--- config.mk ---
export PLATFORM = ihp-sg13g2
export DESIGN_NAME = ccr_controller
export DESIGN_NICKNAME = d
export VERILOG_FILES = /design/src/rtl/ccr_pkg.sv /design/src/rtl/ccr_update_mask.sv /design/src/rtl/ccr_controller.sv
export SDC_FILE = /design/constraint.sdc
export NUM_CORES = 1
export LEC_CHECK = 0
export ABC_AREA = 1
export ABC_CLOCK_PERIOD_IN_PS = 2300
export BUFFER_PORTS_ARGS = -buffer_cell sg13g2_buf_4
export CAP_MARGIN = 20
export CORE_AREA = 18 18 81 84
export DETAILED_ROUTE_END_ITERATION = 10
export DIE_AREA = 0 0 99 102
export SKIP_CTS_REPAIR_TIMING = 1
export SLEW_MARGIN = 20
export SYNTH_ARGS = -nofsm -noshare
export SYNTH_HDL_FRONTEND = slang
export SYNTH_HIERARCHICAL = 1
export SYNTH_SLANG_ARGS = --single-unit
--- constraint.sdc ---
create_clock -name clk -period 2.3 [get_ports clk]
set_input_delay 0.575 -clock clk [delete_from_list [all_inputs] [get_ports clk]]
set_output_delay 0.575 -clock clk [all_outputs]
set_load 0.02 [all_outputs]
--- src/rtl/ccr_pkg.sv ---
// Shared constants and types for the condition-code register controller.
package ccr_pkg;

  localparam int unsigned FLAG_W = 3;
  localparam int unsigned OP_W   = 4;
  localparam int unsigned COND_W = 2;

  // CCR bit positions
  localparam int unsigned FLAG_Z = 0;
  localparam int unsigned FLAG_N = 1;
  localparam int unsigned FLAG_C = 2;

  // ALU opcode encoding
  localparam logic [OP_W-1:0] OP_NOP  = 4'b0000;
  localparam logic [OP_W-1:0] OP_SETC = 4'b0001;
  localparam logic [OP_W-1:0] OP_CLRC = 4'b0010;
  localparam logic [OP_W-1:0] OP_RSV3 = 4'b0011;
  localparam logic [OP_W-1:0] OP_NOT  = 4'b0100;
  localparam logic [OP_W-1:0] OP_INC  = 4'b0101;
  localparam logic [OP_W-1:0] OP_DEC  = 4'b0110;
  localparam logic [OP_W-1:0] OP_MOV  = 4'b0111;
  localparam logic [OP_W-1:0] OP_ADD  = 4'b1000;
  localparam logic [OP_W-1:0] OP_SUB  = 4'b1001;
  localparam logic [OP_W-1:0] OP_AND  = 4'b1010;
  localparam logic [OP_W-1:0] OP_OR   = 4'b1011;
  localparam logic [OP_W-1:0] OP_SHL  = 4'b1100;
  localparam logic [OP_W-1:0] OP_SHR  = 4'b1101;
  localparam logic [OP_W-1:0] OP_RSVE = 4'b1110;
  localparam logic [OP_W-1:0] OP_RSVF = 4'b1111;

  // Jump conditions
  localparam logic [COND_W-1:0] COND_JZ  = 2'b00;
  localparam logic [COND_W-1:0] COND_JN  = 2'b01;
  localparam logic [COND_W-1:0] COND_JC  = 2'b10;
  localparam logic [COND_W-1:0] COND_JMP = 2'b11;

  // Interrupt flag save/restore sequencer states
  typedef enum logic [1:0] {
    RUN     = 2'b00,
    SAVE    = 2'b01,
    ISR     = 2'b10,
    RESTORE = 2'b11
  } ccr_state_e;

endpackage

--- src/rtl/ccr_update_mask.sv ---
// Opcode to CCR write-mask decode; also reused by the hazard unit.
module ccr_update_mask
  import ccr_pkg::*;
(
  input  logic [OP_W-1:0]   i_op,
  output logic [FLAG_W-1:0] o_mask
);

  // Which CCR bits the retiring opcode is allowed to write
  always_comb begin
    o_mask = '0;
    case (i_op)
      OP_SETC, OP_CLRC:                      o_mask = FLAG_W'(3'b100);
      OP_NOT, OP_DEC, OP_SUB, OP_AND, OP_OR: o_mask = FLAG_W'(3'b011);
      OP_INC, OP_ADD, OP_SHL, OP_SHR:        o_mask = FLAG_W'(3'b111);
      default:                               o_mask = '0;
    endcase
  end

endmodule

--- src/rtl/ccr_controller.sv ---
// Condition-code register owner: masked flag commit, jump evaluation with
// consumed-flag clear, and one-deep flag save/restore around interrupts.
module ccr_controller
  import ccr_pkg::*;
(
  input  logic              clk,
  input  logic              rst_n,
  input  logic              commit_valid,
  input  logic [OP_W-1:0]   alu_op,
  input  logic [FLAG_W-1:0] alu_flag,
  input  logic              jmp_valid,
  input  logic [COND_W-1:0] jmp_cond,
  input  logic              stall,
  input  logic              int_req,
  input  logic              rti_valid,
  output logic [FLAG_W-1:0] flags,
  output logic              jmp_taken,
  output logic              int_ack,
  output logic              in_isr
);

  ccr_state_e        r_state;
  ccr_state_e        w_state_nxt;
  logic [FLAG_W-1:0] r_flags;
  logic [FLAG_W-1:0] r_shadow;
  logic              r_pending;
  logic              r_int_ack;
  logic              r_in_isr;
  logic              w_int_ack_d;
  logic              w_in_isr_d;
  logic [FLAG_W-1:0] w_mask;
  logic [FLAG_W-1:0] w_data;
  logic [FLAG_W-1:0] w_clr;
  logic [FLAG_W-1:0] w_flags_upd;
  logic              w_jmp_taken;

  ccr_update_mask u_mask (
    .i_op   (alu_op),
    .o_mask (w_mask)
  );

  // Write data: SETC/CLRC carry their own C value, everything else uses ALU flags
  always_comb begin
    w_data = alu_flag;
    if (alu_op == OP_SETC) begin
      w_data[FLAG_C] = 1'b1;
    end else if (alu_op == OP_CLRC) begin
      w_data[FLAG_C] = 1'b0;
    end
  end

  // Jump decision from the registered CCR and the bit a taken jump consumes
  always_comb begin
    w_jmp_taken = 1'b0;
    w_clr       = '0;
    case (jmp_cond)
      COND_JZ: begin
        w_jmp_taken   = jmp_valid & r_flags[FLAG_Z];
        w_clr[FLAG_Z] = w_jmp_taken;
      end
      COND_JN: begin
        w_jmp_taken   = jmp_valid & r_flags[FLAG_N];
        w_clr[FLAG_N] = w_jmp_taken;
      end
      COND_JC: begin
        w_jmp_taken   = jmp_valid & r_flags[FLAG_C];
        w_clr[FLAG_C] = w_jmp_taken;
      end
      default: begin
        w_jmp_taken = jmp_valid;
      end
    endcase
  end

  // Commit mask first, then the jump clear wins on its one bit
  always_comb begin
    w_flags_upd = r_flags;
    if (commit_valid) begin
      w_flags_upd = (r_flags & ~w_mask) | (w_data & w_mask);
    end
    w_flags_upd = w_flags_upd & ~w_clr;
  end

  // FSM state register
  always_ff @(posedge clk or negedge rst_n) begin
    if (!rst_n) begin
      r_state <= RUN;
    end else begin
      r_state <= w_state_nxt;
    end
  end

  // FSM next-state logic
  always_comb begin
    w_state_nxt = r_state;
    case (r_state)
      RUN:     if (int_req && !stall) w_state_nxt = SAVE;
      SAVE:    w_state_nxt = ISR;
      ISR:     if (rti_valid) w_state_nxt = RESTORE;
      RESTORE: w_state_nxt = r_pending ? SAVE : RUN;
      default: w_state_nxt = RUN;
    endcase
  end

  // FSM outputs, decoded from the next state so they register in step with it
  always_comb begin
    w_int_ack_d = 1'b0;
    w_in_isr_d  = 1'b0;
    case (w_state_nxt)
      SAVE:    w_int_ack_d = 1'b1;
      ISR:     w_in_isr_d  = 1'b1;
      default: begin
        w_int_ack_d = 1'b0;
        w_in_isr_d  = 1'b0;
      end
    endcase
  end

  // CCR, shadow copy, pending interrupt and registered handshake outputs
  always_ff @(posedge clk or negedge rst_n) begin
    if (!rst_n) begin
      r_flags   <= '0;
      r_shadow  <= '0;
      r_pending <= 1'b0;
      r_int_ack <= 1'b0;
      r_in_isr  <= 1'b0;
    end else begin
      r_int_ack <= w_int_ack_d;
      r_in_isr  <= w_in_isr_d;
      if (r_state == RESTORE) begin
        r_flags <= r_shadow;
      end else begin
        r_flags <= w_flags_upd;
      end
      if (r_state == SAVE) begin
        r_shadow <= w_flags_upd;
      end
      if (r_state == RESTORE) begin
        r_pending <= 1'b0;
      end else if (r_state == ISR && int_req) begin
        r_pending <= 1'b1;
      end
    end
  end

  assign flags     = r_flags;
  assign jmp_taken = w_jmp_taken;
  assign int_ack   = r_int_ack;
  assign in_isr    = r_in_isr;

endmodule

--- ihp-sg13g2_excerpts/config.mk ---
# Excerpt of ihp-sg13g2/config.mk
# A value set with ?= is a default, which the design's own settings replace.
export DONT_USE_CELLS += \
sg13g2_lgcp_1 \
sg13g2_sighold \
sg13g2_slgcp_1 \
sg13g2_dfrbp_2
export IO_PLACER_V ?= Metal2
export IO_PLACER_H ?= Metal3
export CORE_MARGIN ?= 17.5
export PLACE_DENSITY ?= 0.65
export MIN_ROUTING_LAYER    ?= Metal2
export MAX_ROUTING_LAYER    ?= Metal5
--- ihp-sg13g2_excerpts/tech.lef ---
# Excerpt of ihp-sg13g2/lef/sg13g2_tech.lef
LAYER Metal2
  TYPE ROUTING ;
  DIRECTION VERTICAL ;
  PITCH 0.48 ;
  WIDTH 0.20 ;
END Metal2
LAYER Metal3
  TYPE ROUTING ;
  DIRECTION HORIZONTAL ;
  PITCH 0.42 ;
  WIDTH 0.20 ;
END Metal3
LAYER Metal4
  TYPE ROUTING ;
  DIRECTION VERTICAL ;
  PITCH 0.48 ;
  WIDTH 0.20 ;
END Metal4
LAYER Metal5
  TYPE ROUTING ;
  DIRECTION HORIZONTAL ;
  PITCH 0.42 ;
  WIDTH 0.20 ;
END Metal5
# Excerpt of ihp-sg13g2/lef/sg13g2_stdcell.lef
SITE CoreSite
  CLASS CORE ;
  SIZE 0.48 BY 3.78 ;
END CoreSite
--- ihp-sg13g2_excerpts/setRC.tcl ---
# Excerpt of ihp-sg13g2/setRC.tcl
# Resistance in kohm and capacitance in pF, per um of wire. Final timing uses extracted values instead.
set_layer_rc -layer Metal2 -resistance 2.53519E-03 -capacitance 1.69121E-04
set_layer_rc -layer Metal3 -resistance 1.54329E-03 -capacitance 1.82832E-04
set_layer_rc -layer Metal4 -resistance 6.31424E-04 -capacitance 1.66454E-04
set_layer_rc -layer Metal5 -resistance 6.84051E-04 -capacitance 8.57431E-05
set_wire_rc -signal -resistance 2.07259E-03 -capacitance 1.73072E-04
set_wire_rc -clock -resistance 2.48603E-03 -capacitance 1.44812E-04
--- ihp-sg13g2_excerpts/cells.lib ---
/* Parts of the Liberty data used for synthesis and timing (excerpt, values as in the source).
   Cells: for some kinds of gate, the type with the most instances after synthesis of the first run.
   It also covers part of the worst setup path after synthesis of the first run. Some of that path's
   arcs have their delay table, with only the index points near the path's slews and loads. Of an
   arc's conditions, only those that set its delay on the path are kept. The other tables are
   samples, cut to their first index points. Other cells, attributes and tables are omitted. */
/* ihp-sg13g2/lib/sg13g2_stdcell_typ_1p20V_25C.lib */
library (sg13g2_stdcell_typ_1p20V_25C) {
  delay_model : table_lookup;
  capacitive_load_unit (1,pf);
  leakage_power_unit : "1pW";
  time_unit : "1ns";
  voltage_unit : "1V";
  nom_temperature : 25;
  nom_voltage : 1.2;
  operating_conditions (sg13g2_stdcell_typ_1p20V_25C) {
    process : 1;
    temperature : 25;
    voltage : 1.2;
  }
  power_lut_template (POWER_7x7ds1) {
    variable_1 : input_transition_time;
    variable_2 : total_output_net_capacitance;
  }
  lu_table_template (TIMING_DELAY_7x7ds1) {
    variable_1 : input_net_transition;
    variable_2 : total_output_net_capacitance;
  }
  cell (sg13g2_inv_1) {
    area : 5.4432;
    cell_leakage_power : 63.0032;
    pin (Y) {
      direction : "output";
      function : "!(A)";
      timing () {
        related_pin : "A";
        timing_sense : negative_unate;
        timing_type : combinational;
        cell_fall (TIMING_DELAY_7x7ds1) {
          index_1 ("0.0186, 0.0966");
          index_2 ("0.001, 0.0234");
          values ( \
            "0.0198838, 0.0721482", \
            "0.0396842, 0.11785" \
          );
        }
      }
    }
    pin (A) {
      direction : "input";
      capacitance : 0.00286745;
      rise_capacitance : 0.0029192;
      fall_capacitance : 0.00281571;
    }
  }
  cell (sg13g2_nand2_1) {
    area : 7.2576;
    cell_leakage_power : 81.2456;
    pin (Y) {
      direction : "output";
      function : "!(A*B)";
      timing () {
        related_pin : "B";
        timing_sense : negative_unate;
        timing_type : combinational;
        cell_rise (TIMING_DELAY_7x7ds1) {
          index_1 ("0.0186, 0.0966");
          index_2 ("0.001, 0.0234");
          values ( \
            "0.0264791, 0.090237", \
            "0.0522366, 0.133473" \
          );
        }
      }
      internal_power () {
        related_pin : "B";
        rise_power (POWER_7x7ds1) {
          index_1 ("0.0186, 0.0966, 0.174");
          index_2 ("0.001, 0.0234");
          values ( \
            "0.00191815, 0.00206323", \
            "0.00176814, 0.00192937", \
            "0.00188254, 0.00186873" \
          );
        }
      }
    }
    pin (A) {
      direction : "input";
      capacitance : 0.00288593;
      rise_capacitance : 0.00292764;
      fall_capacitance : 0.00284422;
    }
    pin (B) {
      direction : "input";
      capacitance : 0.00297812;
      rise_capacitance : 0.00309603;
      fall_capacitance : 0.0028602;
    }
  }
  cell (sg13g2_nand3b_1) {
    area : 12.7008;
    pin (Y) {
      direction : "output";
      function : "!(!A_N*B*C)";
      timing () {
        related_pin : "C";
        timing_sense : negative_unate;
        timing_type : combinational;
        cell_fall (TIMING_DELAY_7x7ds1) {
          index_1 ("0.0186, 0.0966, 0.174");
          index_2 ("0.001, 0.0234");
          values ( \
            "0.0602347, 0.196311", \
            "0.0852217, 0.226951", \
            "0.10193, 0.253028" \
          );
        }
      }
    }
    pin (A_N) {
      direction : "input";
      capacitance : 0.00222256;
      rise_capacitance : 0.00225252;
      fall_capacitance : 0.00219259;
    }
    pin (B) {
      direction : "input";
      capacitance : 0.00297309;
      rise_capacitance : 0.00307879;
      fall_capacitance : 0.00286738;
    }
    pin (C) {
      direction : "input";
      capacitance : 0.00298984;
      rise_capacitance : 0.00311115;
      fall_capacitance : 0.00286853;
    }
  }
  cell (sg13g2_nor2_1) {
    area : 7.2576;
    cell_leakage_power : 82.9235;
    pin (Y) {
      direction : "output";
      function : "!(A+B)";
    }
    pin (A) {
      direction : "input";
      capacitance : 0.00304068;
      rise_capacitance : 0.00301218;
      fall_capacitance : 0.00306918;
    }
    pin (B) {
      direction : "input";
      capacitance : 0.00291906;
      rise_capacitance : 0.00299277;
      fall_capacitance : 0.00284534;
    }
  }
  cell (sg13g2_o21ai_1) {
    area : 9.072;
    pin (Y) {
      direction : "output";
      function : "!((A1+A2)*B1)";
      timing () {
        related_pin : "B1";
        timing_sense : negative_unate;
        timing_type : combinational;
        when : "(!A1 * A2)";
        cell_rise (TIMING_DELAY_7x7ds1) {
          index_1 ("0.0186, 0.0966");
          index_2 ("0.001, 0.0234");
          values ( \
            "0.0262113, 0.103863", \
            "0.049992, 0.147256" \
          );
        }
      }
    }
    pin (A1) {
      direction : "input";
      capacitance : 0.00337155;
      rise_capacitance : 0.00346418;
      fall_capacitance : 0.00327892;
    }
    pin (A2) {
      direction : "input";
      capacitance : 0.0033406;
      rise_capacitance : 0.00352754;
      fall_capacitance : 0.00315366;
    }
    pin (B1) {
      direction : "input";
      capacitance : 0.00320963;
      rise_capacitance : 0.00329962;
      fall_capacitance : 0.00311964;
    }
  }
}
==> Use of the excerpt's cells after synthesis of the first run <==
{ "synth_cell_usage": {"columns": ["lib_cell", "n", "area_um2"], "rows": [
  ["nand2_1", 21, 152.4],
  ["nor2_1", 13, 94.3],
  ["inv_1", 12, 65.3],
  ["o21ai_1", 5, 45.4],
  ["nand3b_1", 1, 12.7],
  ["other types (11)", 36, 785.6],
  ["total", 88, 1155.8]
]} }

==> Slew, load and delay along the worst setup path after synthesis of the first run <==
No wires, ideal clock.
{ "synth_path_start": {"path_kind": "input-to-output", "port_arrival_ns": 0.5750} }
{ "synth_path_arcs": {"columns": ["lib_cell", "arc", "edge_in_out", "input_transition_ns", "fanout", "load_pF", "cell_delay_ns"], "rows": [
  ["nand2_1", "B to Y", "fall to rise", 0.0000, 1, 0.0029, 0.0254],
  ["inv_1", "A to Y", "rise to fall", 0.0214, 2, 0.0060, 0.0324],
  ["o21ai_1", "B1 to Y", "fall to rise", 0.0252, 1, 0.0031, 0.0357],
  ["nand3b_1", "C to Y", "rise to fall", 0.0733, 1, 0.0200, 0.1965]
]} }
{ "synth_capture": {"arrival_time_ns": 0.8651, "t_required_ns": 1.7250, "slack_ns": 0.8599} }

==> results of run 1 <==
[metal layers]
metal / vias up / part of all wire (%) / global-route usage (%)
Metal1: 332 / - / -
Metal3: 2 / 52 / 5.76
Metal2: 231 / 48 / 6.82
Metal5: - / 0 / 0
Metal4: 0 / 0.33 / 0
[through the flow]
step | area (um2) | setup WS [ps] | util [%]
finish | 1490 | 696 | 37.2
global route | 1490 | 655 | 37.2
CTS | 1490 | 701 | 37.2
detailed placement | 1460 | 705 | 36.4
global placement | 1460 | 747 | 36.4
floorplan | 1160 | 860 | -
[cells in the mapped netlist]
library cell,instances,area (um2)
sg13g2_nor2_2,1,10.9
sg13g2_inv_4,3,32.7
sg13g2_inv_1,12,65.3
sg13g2_buf_1,1,7.26
sg13g2_a21oi_2,2,29.0
sg13g2_nand2_2,2,21.8
sg13g2_inv_2,1,7.26
sg13g2_nand3_1,6,54.4
sg13g2_nand2_1,21,152
sg13g2_nand3b_1,1,12.7
sg13g2_and2_1,1,9.07
sg13g2_dfrbpq_1,11,539
sg13g2_a21oi_1,7,63.5
sg13g2_o21ai_1,5,45.4
sg13g2_nor2_1,13,94.3
sg13g2_nand4_1,1,10.9
[registers in the layout (all words and copies together) (netlist names)]
name,count
r_state,2
flags,3
r_shadow,3
r_pending,1
int_ack,1
in_isr,1
[cell type report]
type | instances | area share [%]
clock buffer | 3 | 1.82
multi-input combinational | 60 | 33.8
clock inverter | 1 | 0.365
timing repair buffer | 22 | 20.9
sequential | 11 | 36.1
inverter | 16 | 7.05
[how the worst max path moves through the flow]
stage                     start        end  slack, ps  depth (start not counted)
global placement    jmp_cond[0]  jmp_taken        750                          6
finish              jmp_cond[0]  jmp_taken        700                          6
CTS                 jmp_cond[0]  jmp_taken        700                          6
floorplan             jmp_valid  jmp_taken        860                          4
detailed placement  jmp_cond[0]  jmp_taken        700                          6
global route        jmp_cond[0]  jmp_taken        650                          6
[cells by family after synthesis]
group,share of synthesized area [%]
buffers and inverters,9.73
AND/OR/NAND/NOR,31.7
flip-flops,46.6
AO/OA/AOI/OAI,11.9
[power groups by stage]
stage / clock (mW) / sequential, mW / combinational [mW]
6_report: 0.0668 / 0.421 / 0.217
5_1_grt: 0.0795 / 0.428 / 0.246
4_1_cts: 0.0691 / 0.422 / 0.220
3_5_place_dp: 0 / 0.426 / 0.220
3_3_place_gp: 0 / 0.425 / 0.214
2_1_floorplan: 0 / 0.439 / 0.105
[tightest hold or removal path: cells and delay by family, from the launching register on]
family	cells	cell delay, ps
flip-flops	1	190
AND/OR/NAND/NOR	2	80
==> implementation parameters, run 1 <==
Parameter                              Value

STA
  Final worst-path cycle share    69.7%
  Max-fanout violation count    0
  Count of final setup violators    0
  Setup repair after global routing missed its margin    false
  Final critical path time including I/O delays and setup    1600 ps
  Total Negative Setup Slacks    0 ps
  Tightest Pin Transition    136 ps
  Hold Slack    298 ps
  Top achievable clock speed    0.623 GHz
  Max-slew violations    0
  Worst rel slew slack    94.6%
  Final hold vios    0
  Layout Skew    between 2 and 3 ps

Critical path
  R2R depth    5
  Kind of end point of the critical path    output pin
  Crit-path most repeated cell    sg13g2_buf_4
  Total buffers and inverters traversed by the critical path    3
  Stage delay of the slowest cell on the critical path    110 ps
  WP data arrival    1030 ps
  Family with the most delay on the worst path    simple AND/OR/NAND/NOR gates
  Critical register-to-register path endpoint    int_ack
  RR Startpoint    r_state[1]
  Worst setup path category    input pin to output pin
  Critical Path Start Type    input pin
  Largest fanout on the critical path    2
  Worst R2R Setup Slack    1530 ps
  Slowest cell on the critical path    sg13g2_buf_4
  Critical path, cell by cell    buf_4 -> inv_1 -> nand2_1 -> nor2_1 -> nand3b_1 -> buf_4
  Crit path required time    about 1700 ps

Clocking
  CTS H-tree depth    1
  Clock latency on the worst-skew pair    160 ps
  Number of buffers added by the clock tree synthesis step    3
  CTS Root Buffer Type    sg13g2_buf_2
  TritonCTS clock tree    built
  Maximum count of clock buffers along a single path    2
  CTS sink count    11
  Clock transition at path regs    60 ps

Worst hold path
  Hold path depth    2
  Hold Path Class    flop to flop
  Beginning of the worst hold path    r_shadow[2]
  Hold path endpoint    flags[2]

Drt
  Total wire length after detailed routing    2130 um
  Starting DRT DRC Count    29
  Detailed-routing wirelength on Metal2    1020 um
  Drt first pass iters    4
  Metal4 WL    roughly 7 um
  Average wire length per cell after detail routing    18.8 um
  Final routed DRC violation total    0
  Final ANT Viol Nets    0
  Via count    565
  Routed via count divided by cell count    around 5
  Total length of routed Metal3 wires    1100 um

Pwr
  Switching part of the total    between 20 and 30%
  Net switching power    196 uW
  Static leakage power    165 nW
  VDD IR max    4670 uV
  Overall power    705 uW
  Internal Pwr Total    509 uW
  Cell area power density    472 nW/um2
  Logic gate share of total power    between 30% and 40%
  Fraction of power consumed by the clock network    9.5%
  Reg power frac    59.8%

Layout
  Flip-flop and latch area    539 um2
  Area added between synthesis and finish    29.2%
  Number of standard cells in the layout, taps in and fillers out    113
  Multi-input gate area    around 500 um2
  Final-stage net count    130
  Fraction of final layout cells with drive strength greater than 1    29.2%
  # fillers    268
  Commonest cells after routing, fill and taps aside    sg13g2_nand2_1, sg13g2_buf_4, sg13g2_inv_1, sg13g2_nor2_1, sg13g2_dfrbpq_1
  Number of antenna repair diodes    0

Die
  Standard-cell row count    17
  Area of the die    10,100 um2
  Count of inserted tapcells    0
  Die height    102 um
  Placeable core region    4010 um2
  DIE WIDTH    just under 100 um
  Initial Utilization    about 29%
  I/O pin count    22

Yosys
  Post-synthesis average cell area    approximately 13 um2
  Synthesis-stage register bit count    11
  Mapped cell area    1160 um2
  Number of cells produced by synthesis    88
  Net count after synthesis    about 100
  Yosys warnings    4
  Synth cell types    16
  Sequential-to-total area share from yosys stat    46.6%

Global route
  Number of global-route vias before repair    597
  Gr usage total    3.13%
  Global-route wire length before repair    roughly 3500 um
  Sum of overflow across all layers after global routing    0
  Initial antenna violation count    0
  Pin count of the biggest net entering global routing    8

Run
  Maximum capacitance violations    0

Placed design
  IO Port Bufs    21
  Placed Cells    ~110
  Detailed placement HPWL    1830 um
  Final weighted congestion in routability-driven placement    0.498

Status
  Run status    finished, final reports clean
Note: power is estimated with default switching activity, not from simulation.
==> inputs of run 2 (changes only) <==
--- a/config.mk
+++ b/config.mk
@@ -6,7 +6,7 @@
 export NUM_CORES = 1
 export LEC_CHECK = 0
 export ABC_AREA = 1
-export ABC_CLOCK_PERIOD_IN_PS = 2300
+export ABC_CLOCK_PERIOD_IN_PS = 1400
 export BUFFER_PORTS_ARGS = -buffer_cell sg13g2_buf_4
 export CAP_MARGIN = 20
 export CORE_AREA = 18 18 81 84
==> constraint.sdc (replaced) <==
create_clock -name clk -period 1.4 [get_ports clk]
set_input_delay 0.35 -clock clk [delete_from_list [all_inputs] [get_ports clk]]
set_output_delay 0.35 -clock clk [all_outputs]
set_load 0.02 [all_outputs]
==> run 2 against run 1 <==
  * Clock skew increased by 6.2 ps
  * Via count increased by 9.2%
  * Register-to-register slack got worse by 920 ps
  * Sequential share of layout area unchanged
  * Sequential cell count unchanged
  * Combinational power increased by 65%
  * Die area unchanged
  * Hold slack improved by 4.5 ps
  * Largest power group unchanged
  * Highest routed layer unchanged
==> implementation parameters, run 2 (synthesis gave the netlist of run 1 again) <==
Parameter                              Value

Status
  Run status    finished, final reports clean

Layout
  Number of standard cells in the layout, taps in and fillers out    113 (unchanged)
  Number of antenna repair diodes    0 (unchanged)
  Fraction of final layout cells with drive strength greater than 1    29.2% (unchanged)
  Final-stage net count    130 (unchanged)
  Area added between synthesis and finish    29.2% (unchanged)
  Commonest cells after routing, fill and taps aside    sg13g2_nand2_1, sg13g2_buf_4, sg13g2_inv_1, sg13g2_nor2_1, sg13g2_dfrbpq_1

Placed design
  Placed Cells    109 (unchanged)
  IO Port Bufs    21 (unchanged)
  Final weighted congestion in routability-driven placement    0.499 (+0.34%)
  Detailed placement HPWL    1940 um (+6.5%)

Global route
  Gr usage total    3.43% (+0.30 points)
  Number of global-route vias before repair    641 (+7.4%)
  Pin count of the biggest net entering global routing    8 (unchanged)
  Global-route wire length before repair    3780 um (+8.0%)
  Sum of overflow across all layers after global routing    0 (unchanged)
  Initial antenna violation count    0 (unchanged)

STA
  Max-fanout violation count    0 (unchanged)
  Tightest Pin Transition    138 ps (+2.74 ps)
  Total Negative Setup Slacks    0 ps (unchanged)
  Hold Slack    302 ps (+4.47 ps)
  Final worst-path cycle share    82.5%
  Final hold vios    0 (unchanged)
  Worst rel slew slack    94.5% (-0.11 points)
  Layout Skew    9.08 ps (+6.21 ps)
  Max-slew violations    0 (unchanged)
  Setup repair after global routing missed its margin    false
  Count of final setup violators    0 (unchanged)
  Final critical path time including I/O delays and setup    1160 ps
  Top achievable clock speed    0.865 GHz

Pwr
  Fraction of power consumed by the clock network    9.5% (about the same)
  Net switching power    328 uW (+68%)
  VDD IR max    5710 uV (+22%)
  Internal Pwr Total    836 uW (+64%)
  Overall power    1.16 mW (+65%)
  Cell area power density    780 nW/um2 (+65%)
  Switching part of the total    28.2% (+0.40 points)
  Reg power frac    59.6% (-0.2 points)
  Static leakage power    163 nW (-0.96%)
  Logic gate share of total power    30.9% (+0.2 points)

Clocking
  CTS Root Buffer Type    sg13g2_buf_2
  CTS H-tree depth    1 (unchanged)
  Maximum count of clock buffers along a single path    2 (unchanged)
  TritonCTS clock tree    built
  Clock latency on the worst-skew pair    170 ps (about the same)
  Number of buffers added by the clock tree synthesis step    3 (unchanged)
  Clock transition at path regs    70 ps (about the same)
  CTS sink count    11 (unchanged)

Drt
  Total wire length after detailed routing    2240 um (+5.1%)
  Starting DRT DRC Count    19 (-34%)
  Drt first pass iters    4 (unchanged)
  Average wire length per cell after detail routing    19.8 um (+5.1%)
  Routed via count divided by cell count    5.46 (+9.2%)
  Final ANT Viol Nets    0 (unchanged)
  Via count    617 (+9.2%)
  Final routed DRC violation total    0 (unchanged)

Critical path
  Crit path required time    1050 ps (-680 ps)
  Critical path, cell by cell    buf_4 -> inv_1 -> nand2_1 -> nor2_1 -> nand3b_1 -> buf_4
  Crit-path most repeated cell    sg13g2_buf_4
  R2R depth    5 (unchanged)
  Largest fanout on the critical path    2 (unchanged)
  WP data arrival    810 ps (-220 ps)
  Worst setup path category    input pin to output pin
  Critical Path Start Type    input pin
  Slowest cell on the critical path    sg13g2_buf_4
  Total buffers and inverters traversed by the critical path    3 (unchanged)
  Kind of end point of the critical path    output pin
  Stage delay of the slowest cell on the critical path    110 ps (about the same)
  Cell count along the critical path    6 (unchanged)
  Family with the most delay on the worst path    simple AND/OR/NAND/NOR gates

Worst hold path
  Hold path depth    2 (unchanged)
  Hold Path Class    flop to flop

Die
  Count of inserted tapcells    0 (unchanged)
  Initial Utilization    28.8% (unchanged)
  Die height    102 um (unchanged)
  DIE WIDTH    99 um (unchanged)
  Placeable core region    4010 um2 (unchanged)
  Area of the die    10,100 um2 (unchanged)
  Standard-cell row count    17 (unchanged)
  I/O pin count    22 (unchanged)

Run
  Maximum capacitance violations    0 (unchanged)
## run 2: cell counts in the layout (fill, tap and decap cells not counted)
Identical to the previous run, type by type.
## run 2: metrics by stage
step                utilization [%]  cell area [um2]  setup WS (ps)
floorplan                         -             1160            399
global placement               36.4             1460            242
detailed placement             36.4             1460            240
CTS                            37.2             1490            237
global route                   37.2             1490            191
finish                         37.2             1490            244
## run 2: power by group through the flow
stage                     Sequential, mW  Clock, mW  Combinational, mW
after floorplan                    0.722          0              0.172
after global placement             0.701          0              0.351
after detailed placement           0.702          0              0.367
after CTS                          0.695      0.117              0.371
after global routing               0.708      0.131              0.417
final                              0.694      0.111              0.359
## run 2: worst reg2reg max path, stage by stage (launching register included)
cell,delay [ps]
sg13g2_dfrbpq_1,250
sg13g2_inv_1,60
sg13g2_nor2_1,100
sg13g2_nand2_1,80
sg13g2_nand3_1,90
sg13g2_and2_1,90
## run 2: final timing paths
path | from | end | slack, ps
max in group asynchronous | rst_n | flags[0] | 810
min | r_shadow[2] | flags[2] | 300
min in group asynchronous | rst_n | r_state[1] | 380
max | jmp_cond[0] | jmp_taken | 240
max reg2reg | r_state[1] | int_ack | 610
min reg2reg | r_shadow[2] | flags[2] | 300
## run 2: metal layers
layer	up-vias	routed length, um	global-route usage (%)
Metal4	0	48	0
Metal1	334	-	-
Metal5	-	0	0
Metal3	14	1140	5.69
Metal2	269	1050	8.27
## run 2: final cells by class
type                    instances  area (um2)
fillers                       276        2520
flip-flops and latches         11         539
multi-input cells              60         504
repair buffers                 22         312
inverters                      16         105
clock buffers                   3        27.2
clock inverters                 1        5.44
